$ cat src/rtl/serial_subtractor_if.sv
// -----------------------------------------------------------------------------
// serial_subtractor_if
// Operand/result bundle for serial_subtractor.
//   start      : request to begin a subtraction (master -> slave)
//   minuend    : adder result {carry, sum}, WIDTH+1 bits (master -> slave)
//   subtrahend : known addend to remove, WIDTH bits (master -> slave)
//   diff       : recovered operand, low WIDTH bits of the result (slave -> master)
//   borrow     : minuend < subtrahend (slave -> master)
//   range_err  : true difference not representable in WIDTH bits (slave -> master)
//   busy       : subtraction in progress (slave -> master)
//   done       : one-cycle pulse when results update (slave -> master)
// -----------------------------------------------------------------------------
interface serial_subtractor_if #(
  parameter int WIDTH = 4
) ();
  logic             start;
  logic [WIDTH:0]   minuend;
  logic [WIDTH-1:0] subtrahend;
  logic [WIDTH-1:0] diff;
  logic             borrow;
  logic             range_err;
  logic             busy;
  logic             done;

  modport master (
    output start, minuend, subtrahend,
    input  diff, borrow, range_err, busy, done
  );

  modport slave (
    input  start, minuend, subtrahend,
    output diff, borrow, range_err, busy, done
  );
endinterface

$ cat src/rtl/serial_subtractor.sv
// -----------------------------------------------------------------------------
// serial_subtractor
// Bit-serial subtractor that removes a known addend from a {carry, sum} adder
// result, one bit per clock, LSB first.
//
// Ports:
//   clk   : clock, all state updates on the rising edge
//   rst_n : asynchronous active-low reset
//   bus   : serial_subtractor_if.slave (start/minuend/subtrahend in,
//           diff/borrow/range_err/busy/done out)
//
// Optional build macro:
//   RANGE_ERR_STICKY_EN : range_err latches high at the first erroneous result
//                         and stays high until reset.
//
// state | meaning
// ------+--------------------------------------------------------------
// IDLE  | waiting for start; operands latched on the accepting edge
// SHIFT | one full-subtractor step per cycle, WIDTH+1 cycles
// DONE  | results updated on entry, done high for this one cycle
// -----------------------------------------------------------------------------
module serial_subtractor #(
  parameter int WIDTH = 4
) (
  input  logic               clk,
  input  logic               rst_n,
  serial_subtractor_if.slave bus
);

  localparam int CNT_W = $clog2(WIDTH + 1);

  typedef enum logic [1:0] {IDLE, SHIFT, DONE} state_t;

  state_t           r_state;
  logic [WIDTH:0]   r_a;
  logic [WIDTH:0]   r_b;
  logic [WIDTH-1:0] r_res;
  logic             r_bor;
  logic [CNT_W-1:0] r_cnt;
  logic [WIDTH-1:0] r_diff;
  logic             r_borrow;
  logic             r_range_err;
  logic             r_busy;
  logic             r_done;

  logic w_a0;
  logic w_b0;
  logic w_d;
  logic w_bor_next;

  // One-bit full subtractor on the current LSBs and the registered borrow.
  assign w_a0       = r_a[0];
  assign w_b0       = r_b[0];
  assign w_d        = w_a0 ^ w_b0 ^ r_bor;
  assign w_bor_next = (~w_a0 & w_b0) | (~(w_a0 ^ w_b0) & r_bor);

  always_ff @(posedge clk or negedge rst_n) begin
    if (!rst_n) begin
      r_state     <= IDLE;
      r_a         <= '0;
      r_b         <= '0;
      r_res       <= '0;
      r_bor       <= 1'b0;
      r_cnt       <= '0;
      r_diff      <= '0;
      r_borrow    <= 1'b0;
      r_range_err <= 1'b0;
      r_busy      <= 1'b0;
      r_done      <= 1'b0;
    end else begin
      case (r_state)
        IDLE: begin
          r_done <= 1'b0;
          if (bus.start) begin
            r_a     <= bus.minuend;
            r_b     <= {1'b0, bus.subtrahend};
            r_res   <= '0;
            r_bor   <= 1'b0;
            r_cnt   <= CNT_W'(WIDTH);
            r_busy  <= 1'b1;
            r_state <= SHIFT;
          end
        end
        SHIFT: begin
          r_a   <= r_a >> 1;
          r_b   <= r_b >> 1;
          r_res <= {w_d, r_res[WIDTH-1:1]};
          r_bor <= w_bor_next;
          if (r_cnt == '0) begin
            // Last step: w_d is result bit WIDTH, r_res already holds bits
            // WIDTH-1..0, so the visible result is taken directly from here.
            r_diff   <= r_res;
            r_borrow <= w_bor_next;
`ifdef RANGE_ERR_STICKY_EN
            r_range_err <= r_range_err | w_bor_next | w_d;
`else
            r_range_err <= w_bor_next | w_d;
`endif
            r_busy  <= 1'b0;
            r_done  <= 1'b1;
            r_state <= DONE;
          end else begin
            r_cnt <= r_cnt - 1'b1;
          end
        end
        DONE: begin
          r_done  <= 1'b0;
          r_state <= IDLE;
        end
        default: begin
          r_busy  <= 1'b0;
          r_done  <= 1'b0;
          r_state <= IDLE;
        end
      endcase
    end
  end

  assign bus.diff      = r_diff;
  assign bus.borrow    = r_borrow;
  assign bus.range_err = r_range_err;
  assign bus.busy      = r_busy;
  assign bus.done      = r_done;

endmodule
$ cat src/flat_wrapper.sv
// flat-port wrapper written by rule: the top's interface ports become plain ports
module serial_subtractor_flat 
#(
  parameter int WIDTH = 4
)
  (clk, rst_n, bus_start, bus_minuend, bus_subtrahend, bus_diff, bus_borrow, bus_range_err, bus_busy, bus_done);
  serial_subtractor_if #(.WIDTH(WIDTH)) bus_i ();
  input  logic clk;
  input  logic rst_n;
  input wire logic [$bits(bus_i.start)-1:0] bus_start;
  input wire logic [$bits(bus_i.minuend)-1:0] bus_minuend;
  input wire logic [$bits(bus_i.subtrahend)-1:0] bus_subtrahend;
  output wire logic [$bits(bus_i.diff)-1:0] bus_diff;
  output wire logic [$bits(bus_i.borrow)-1:0] bus_borrow;
  output wire logic [$bits(bus_i.range_err)-1:0] bus_range_err;
  output wire logic [$bits(bus_i.busy)-1:0] bus_busy;
  output wire logic [$bits(bus_i.done)-1:0] bus_done;
  assign bus_i.start = bus_start;
  assign bus_i.minuend = bus_minuend;
  assign bus_i.subtrahend = bus_subtrahend;
  assign bus_diff = bus_i.diff;
  assign bus_borrow = bus_i.borrow;
  assign bus_range_err = bus_i.range_err;
  assign bus_busy = bus_i.busy;
  assign bus_done = bus_i.done;
  serial_subtractor #(.WIDTH(WIDTH)) u_core (.clk(clk), .rst_n(rst_n), .bus(bus_i));
endmodule
$ cat config.mk
export PLATFORM = asap7
export DESIGN_NAME = serial_subtractor_flat
export DESIGN_NICKNAME = d
export VERILOG_FILES = /design/src/rtl/serial_subtractor_if.sv /design/src/rtl/serial_subtractor.sv /design/src/flat_wrapper.sv
export SDC_FILE = /design/constraint.sdc
export NUM_CORES = 1
export LEC_CHECK = 0
export BUFFER_PORTS_ARGS = -buffer_cell BUFx2_ASAP7_75t_R
export CAP_MARGIN = 40
export CORE_AREA = 1.2 1.2 7.7 7.9
export CORNER = TC
export CTS_CLUSTER_DIAMETER = 20
export DETAILED_ROUTE_END_ITERATION = 16
export DIE_AREA = 0 0 8.9 9.1
export PLACE_DENSITY_LB_ADDON = 0.05
export RECOVER_POWER = 25
export SLEW_MARGIN = 5
export SYNTH_ARGS = -nofsm -noshare
export SYNTH_HDL_FRONTEND = slang
export SYNTH_SLANG_ARGS = --single-unit
export TNS_END_PERCENT = 1
$ cat constraint.sdc
# times in ps, capacitances in fF
create_clock -name clk -period 340 [get_ports clk]
set_input_delay 68 -clock clk [delete_from_list [all_inputs] [get_ports clk]]
set_output_delay 68 -clock clk [all_outputs]
set_load 10 [all_outputs]
==> results of run 1 <==
[metal layers]
layer,share of wire,wire length [microns],vias up
M7,0,0,-
M6,0,0,0
M5,0.043,15,0
M4,0.088,31,13
M3,0.47,166,91
M2,0.39,138,766
M1,-,-,487
[final timing paths]
path	start	endpoint	slack, ps	depth (start not counted)
setup reg to reg	u_core.r_cnt[0]	u_core.bus.range_err	116	3
min in group clk	bus_subtrahend[3]	u_core.r_b[3]	46	3
hold reg to reg	u_core.bus.diff[3]	u_core.bus.diff[3]	56	1
setup / recovery	u_core.bus.diff[1]	bus_diff[1]	91	2
hold / removal	rst_n	u_core.r_b[0]	24	1
max in group asynchronous	rst_n	u_core.bus.busy	286	1
[layout by cell type, fill, tap and decap left out, types with 6 or more instances in the layout]
cell and count:
AND3x1 6, AO22x1 11, DFFASRHQNx1 27, TIEHIx1 27
BUFx2 22, AO221x1 7, INVx1 23, OAI22x1 6
[cell type report]
type                            count  area share
Multi-Input combinational cell     62       0.330
Sequential cell                    27       0.433
Timing Repair Buffer               21      0.0660
Tap cell                           48      0.0592
Tie cell                           27      0.0499
Clock inverter                      1     0.00370
Clock buffer                        3     0.00925
Inverter                           25      0.0493
[worst register-to-register path, stage by stage, from the launching register on]
cell         delay, ps
DFFASRHQNx1        100
NAND3x2             33
OR3x1               48
OA21x2              36
[where the power goes]
group | switching [mW] | internal [mW] | leakage, nW
Combinational | 0.177 | 0.109 | 7.67
Clock | 0.0294 | 0.0107 | 0.307
Sequential | 0.0391 | 0.149 | 4.50
[cell families after synthesis]
family                   after synthesis  synth area share
buffers and inverters                 33             0.101
AO/OA/AOI/OAI                         40             0.260
other                                  1           0.00218
flip-flops                            27             0.509
AND/OR/NAND/NOR                       21             0.118
adder cells (fa/ha/maj)                1            0.0102
[sequential cells by signal, summed over array words and instances (netlist names)]
signal / cells
u_core.bus.busy: 1
u_core.r_b: 4
u_core.r_res: 4
u_core.r_bor: 1
u_core.bus.borrow: 1
u_core.r_cnt: 3
u_core.r_a: 5
u_core.r_state: 2
u_core.bus.done: 1
u_core.bus.range_err: 1
u_core.bus.diff: 4
[through the flow]
| step | power (mW) | cells | worst slack, ps | area [sq um] | util |
|---|---|---|---|---|---|
| detailed placement | 0.478 | 210 | 119 | 23.3 | 0.561 |
| global placement | 0.474 | 210 | 124 | 23.3 | 0.561 |
| CTS | 0.516 | 214 | 89.6 | 23.6 | 0.568 |
| floorplan | 0.452 | 149 | 137 | 21.2 | - |
| global route | 0.536 | 214 | 82.5 | 23.6 | 0.568 |
| finish | 0.514 | 214 | 91.3 | 23.6 | 0.568 |
==> flow_summary.ini, run 1 <==
[worst_setup_path]
slowest_stage = DFFASRHQNx1
path_buf_inv = 2
cp-start-kind = flop
endpoint_kind = primary output
crit_type = reg -> out
cp.required_ps = 272
crit_fanout = 2
cp_cell_sequence = INVx1 > BUFx2
arrival_ps = 181
cp_slowest_stage_delay_ps = 75
crit_family = flip-flops

[clock_network]
clock_latency_ps = 53
cts_setup_buffers = 0
cts_root_buffer = BUFx2
cts_max_path_buffers = 2
cts_resized = 0
cts_tree = done
cts_hold_buf = 0
clock-sinks = 27
cts-buffers-inserted = 3
htreeDepth = 1
clk_pin_slew_ps = 50

[grt]
grt_pass1_wl_microns = 589
grt.busiest_layer = M2
grt_use_total = 0.0586
grt_max_degree = 28
grt_overflow = 0
grt.m4_usage = 0.0148
first_global_vias = 1291
use_m2 = 0.136
use_m3 = 0.110

[yosys]
yosysTopAreaCell = DFFASRHQNx1
ys_dominant_reg_cell = DFFASRHQNx1
ys_top_cells_by_area = DFFASRHQNx1 51%, AO22x1 7.2%, AO221x1 5.1%, INVx1 5.0%, OAI22x1 4.4%
ys_warn_count = 1
synth_top_area_share = 0.509
yosysUniqueCellTypes = 30
async_reset_ff_frac = 1.00
netlist_instances = 123
synth_most_common_cell = DFFASRHQNx1
synth_area_sq_um = 20.1
synth.ff_latch_count = 27
ys_top_cells_by_count = 27 x DFFASRHQNx1, 23 x INVx1, 11 x AO22x1
syn_area_per_cell_sq_um = 0.163
ys_seq_area_frac = 0.509

[outcome]
status = finished clean

[timing]
setup_viol = 0
rsz0062_at_grt = false
final.period_utilization = 0.732
tightest_slew_ps = 119
hold_viol = 0
maxSlewViolCount = 0
skew_ps = 6.77
slew_headroom = 0.629
period_needed_ps = 249
finalSetupTns_ps = 0
hold_ws_ps = 24.5
fmax_mhz = 4020

[pwr]
power_leakage_nw = 12.5
vdd_ir_drop_max_v = 0.00364
powerDensity_nw_per_um2 = 21700

[place]
hpwl_microns = 252
gp_congestion = 0.507
io_buffers = 19

[finish]
nets = 180
area_delta_synth_final_pct = 17.6
drive_above_1_share = 0.241
diodes = 0
multi_input_area_sq_um = 7.80
ff_latch_area_sq_um = 10.2
final.fill_count = 230

[floorplanning]
die_x_microns = 8.90
initial_utilization = 0.483
ioPinCount = 20
rows = 24
die_area_sq_um = 81.0
core_area_sq_um = 41.6
die_y_microns = 9.10

[route]
dr_total_vias = 1357
wirelength_microns = 351
drt-pass1-iter-count = 3
drt_iter0_drc = 72
vias_per_cell = 6.34
drc_errors = 0
ant_nets = 0
wl_per_cell_microns = 1.64

[worst_hold_path]
hold_class = in -> async

[job]
maxCapViolations = 0
Power figures use the tool's default switching activity.
==> run 2: changes to the inputs <==
clock period = 205 ps   (was 340 ps; I/O delays follow)
==> run 2 against run 1 <==
Clock power is 59% higher. Sequential share of layout area fell by 3.8 points. Combinational power increased by 110%. Total power is 89% higher. Cell count rose by 7.5%.
==> flow_summary.ini, run 2 (synthesis results as in run 1) <==
[finish]
final.fill_count = 227
diodes = 0
final_cell_mix = 27 x DFFASRHQNx1, 27 x TIEHIx1, 18 x INVx1, 15 x BUFx2, 13 x BUFx3
largest-register = u_core.r_a
nets = 196
drive_above_1_share = 0.341
largest_register_ffs = 5
area_delta_synth_final_pct = 29.0

[clock_network]
htreeDepth = 1
clk_pin_slew_ps = 43
clock_latency_ps = 51
clock-sinks = 27
cts_max_path_buffers = 2
cts_root_buffer = BUFx2
cts_tree = done
cts-buffers-inserted = 3
cts_hold_buf = 0

[route]
vias_per_cell = 6.01
wl_m4_microns = 24
ant_nets = 0
wl_per_cell_microns = 1.60
drt_iter0_drc = 27
wirelength_microns = 369
m2_length_microns = 145
drt-pass1-iter-count = 4
route.m3.wl_microns = 187
dr_total_vias = 1383
drc_errors = 0

[floorplanning]
die_area_sq_um = 81.0
ioPinCount = 20
initial_utilization = 0.483
die_y_microns = 9.10
core_area_sq_um = 41.6
rows = 24
die_x_microns = 8.90

[worst_setup_path]
critPathLaunch = u_core.bus.diff[3]
reg2reg_from = u_core.r_cnt[2]
reg2regPathDepth = 3
path_buf_inv = 2
r2r-end = u_core.r_cnt[0]
crit_fanout = 2
slowest_stage = DFFASRHQNx1
crit_type = reg -> out
path_depth = 2
arrival_ps = 162
cp-start-kind = flop
cp.required_ps = 164
cp_cell_sequence = INVx1 > BUFx6f
crit_family = flip-flops
cp_slowest_stage_delay_ps = 69
r2r_slack_ps = 3
endpoint_kind = primary output
cp-endpoint = bus_diff[3]

[pwr]
internal_power_uw = 544
power_leakage_nw = 16.2
vdd_ir_drop_max_v = 0.00658
powerDensity_nw_per_um2 = 37400
switching_share = 0.439
power_frac_comb = 0.626
power_frac_seq = 0.308
p_clk_frac = 0.066
power_switching_uw = 425

[timing]
final.period_utilization = 0.992
tightest_slew_ps = 115
fmax_mhz = 4920
maxSlewViolCount = 0
rsz0062_at_grt = true
hold_viol = 0
period_needed_ps = 203
worst_slack_ps = 1.62
setup_viol = 0
skew_ps = 5.38
finalSetupTns_ps = 0
slew_headroom = 0.640

[grt]
grt_pass1_wl_microns = 607
use_m3 = 0.124
first_global_vias = 1348
grt.busiest_layer = M2
grt_use_total = 0.0593
grt_overflow = 0
grt.m4_usage = 0.0179
use_m2 = 0.127
grt_max_degree = 28

[place]
hpwl_microns = 273
io_buffers = 19
gp_congestion = 0.514
place_ws_ps = 0.238

[worst_hold_path]
hold_class = in -> async

[job]
maxCapViolations = 0

[outcome]
status = finished clean
[run 2: power by group through the flow]
stage	combinational (mW)	clock (mW)	sequential, mW
2_1_floorplan	0.446	0	0.303
3_3_place_gp	0.519	0	0.305
3_5_place_dp	0.523	0	0.307
4_1_cts	0.572	0.0655	0.297
5_1_grt	0.634	0.0700	0.304
6_report	0.607	0.0637	0.299
[run 2: layout make-up]
cell class / instances / area, sq um / share of cell area
multi-input cells: 62 / 7.81 / 0.301
tie cells: 27 / 1.18 / 0.0455
inverters: 25 / 1.24 / 0.0478
repair buffers: 37 / 3.78 / 0.146
clock buffers: 4 / 0.292 / 0.0112
flip-flops and latches: 27 / 10.2 / 0.395
well taps: 48 / 1.40 / 0.0540
[run 2: per-layer routing]
| layer | up-vias | share of wire |
|---|---|---|
| M7 | - | 0 |
| M6 | 0 | 0 |
| M5 | 0 | 0.030 |
| M4 | 16 | 0.065 |
| M3 | 58 | 0.51 |
| M2 | 790 | 0.39 |
| M1 | 519 | - |
[run 2: per-stage QoR]
stage	area [sq um]	utilization	instances	hold WS [ps]	power, mW
final	25.9	0.623	230	1.39	0.970
after global routing	25.9	0.623	230	1.59	1.01
after CTS	25.2	0.605	227	1.43	0.935
after detailed placement	24.2	0.580	218	57.8	0.831
after global placement	24.2	0.580	218	56.9	0.824
after floorplan	21.2	-	149	19.8	0.749
[run 2: what timing repair did]
item,CTS,global route
pin swaps,0,1
endpoints found under the hold margin,0,0
setup endpoints to repair,9,12
resized for setup,15,18
setup buffers,5,3
gates cloned,0,0
[run 2: how the worst min path moves through the flow]
stage                    start                end  slack [ps]  cells after the start
2_1_floorplan            rst_n  u_core.bus.borrow          20                      0
3_3_place_gp   u_core.r_res[0]    u_core.r_res[0]          57                      1
3_5_place_dp   u_core.r_res[0]    u_core.r_res[0]          58                      1
5_1_grt                  rst_n      u_core.r_b[2]           2                      1
6_report                 rst_n      u_core.r_b[2]           1                      1
4_1_cts                  rst_n      u_core.r_b[2]           1                      1
==> run 3: changes to the inputs <==
==> constraint.sdc (replaced) <==
# times in ps, capacitances in fF
create_clock -name clk -period 205 [get_ports clk]
set_input_delay 0 -clock clk [delete_from_list [all_inputs] [get_ports clk]]
set_output_delay 0 -clock clk [all_outputs]
set_load 10 [all_outputs]
==> run 3 against run 2 <==
Cell area increased by 0.79%. Core utilization is 0.49 points higher. Register-to-register slack about the same. Critical path depth increased by 2. Via count is 4.6% higher. Die area unchanged. Worst hold slack barely moved. Clock power up 1%. Count of clock-buffer cells in the layout stayed put. Wire length up 1.4%. Clock skew decreased by 0.091 ps. Sequential cell count is the same. Highest routed layer unchanged.
==> flow_summary.ini, run 3 (synthesis results as in run 1) <==
[worst_setup_path]
cp-start-kind = flop
arrival_ps = 236
crit_type = reg -> reg
crit_fanout = 7
cp.required_ps = 241
endpoint_kind = flop

[floorplanning]
core_area_sq_um = 41.6
die_area_sq_um = 81.0
ioPinCount = 20
die_y_microns = 9.10
die_x_microns = 8.90
rows = 24
initial_utilization = 0.483

[finish]
final_cell_mix = 43 x BUFx2, 27 x DFFASRHQNx1, 27 x TIEHIx1, 22 x INVx1, 11 x AO22x1
largest-register = u_core.r_a
area_delta_synth_final_pct = 30.0
largest_register_ffs = 5
drive_above_1_share = 0.367
diodes = 0
fin_util = 0.628
nets = 210
final_common_cell = BUFx2
stdcell_count = 244
fin_area_sq_um = 26.1

[pwr]
power_leakage_nw = 15.5
powerDensity_nw_per_um2 = 34600
vdd_ir_drop_max_v = 0.00615
p_total_uw = 905

[clock_network]
cts-buffers-inserted = 3
clock_latency_ps = 51
clk_pin_slew_ps = 43
cts_tree = done
clock-sinks = 27
cts_root_buffer = BUFx2
cts_max_path_buffers = 2
htreeDepth = 1

[place]
io_buffers = 19
gp_congestion = 0.514
hpwl_microns = 273
placedInstanceArea_sq_um = 24.2
dpl.cell_count = 218

[route]
ant_nets = 0
vias_per_cell = 5.93
wl_per_cell_microns = 1.53
drt_iter0_drc = 36
drt-pass1-iter-count = 3
dr_total_vias = 1446
drc_errors = 0
wirelength_microns = 374

[outcome]
status = finished clean

[timing]
tightest_slew_ps = 118
period_needed_ps = 200
hold_viol = 0
finalSetupTns_ps = 0
setup_viol = 0
skew_ps = 5.29
maxSlewViolCount = 0
final.period_utilization = 0.978
slew_headroom = 0.632
rsz0062_at_grt = true
fmax_mhz = 4990

[grt]
grt_max_degree = 28
grt_use_total = 0.0607
grt_overflow = 0
first_global_vias = 1410
grt_pass1_wl_microns = 620

[worst_hold_path]
hold_class = in -> reg

[job]
maxCapViolations = 0
run 3: timing repair:
action | in CTS | in global routing
pin swaps | 0 | 3
hold buffers | 18 | 2
setup buffers | 0 | 2
endpoints found under the hold margin | 43 | 2
setup endpoints to repair | 1 | 4
resized for setup | 1 | 2
run 3: cell type report:
| type | instances | area (sq um) |
|---|---|---|
| multi-input cells | 62 | 7.81 |
| inverters | 25 | 1.18 |
| clock buffers | 4 | 0.292 |
| repair buffers | 51 | 4.04 |
| tie cells | 27 | 1.18 |
| well taps | 48 | 1.40 |
| flip-flops and latches | 27 | 10.2 |
| fillers | 242 | 15.5 |
run 3: where the power goes:
group          internal (mW)  leakage (nW)  switching (mW)  total (mW)
Clock                 0.0200         0.273          0.0444      0.0644
Combinational          0.225          10.7           0.318       0.543
Sequential             0.247          4.50          0.0499       0.297
run 3: worst max-delay path, cell delays in order, from the launching register on:
cell and delay [ps]:
DFFASRHQNx1 83, INVx2 26, BUFx3 31, AO31x2 24, OA21x2 21
run 3: path summary, 6_finish.rpt:
kind / from / endpoint / slack, ps / cells past startpoint
max: u_core.r_state[0] / u_core.bus.range_err / 5 / 4
min: bus_subtrahend[0] / u_core.r_b[0] / 1 / 4
max reg2reg: u_core.r_state[0] / u_core.bus.range_err / 5 / 4
min reg2reg: u_core.bus.diff[2] / u_core.bus.diff[2] / 55 / 1
max in group asynchronous: rst_n / u_core.r_bor / 168 / 4
min in group asynchronous: rst_n / u_core.r_b[3] / 7 / 4
run 3: layer usage:
metal / routed length [microns] / vias to the layer above / share of wire / GRT usage
M1: - / 547 / - / -
M3: 189 / 76 / 0.51 / 0.128
M2: 146 / 809 / 0.39 / 0.131
M4: 26 / 14 / 0.070 / 0.0148
M5: 10 / 0 / 0.027 / 0.0203
M7: 0 / - / 0 / 0
M6: 0 / 0 / 0 / 0
run 3: stage by stage:
| step | worst slack [ps] | hold slack [ps] |
|---|---|---|
| floorplan | 1.73 | -21.2 |
| global placement | 4.93 | 22.8 |
| detailed placement | 0.238 | 23.1 |
| CTS | 0.389 | 0.353 |
| global route | -1.54 | 0.125 |
| finish | 4.53 | 1.38 |
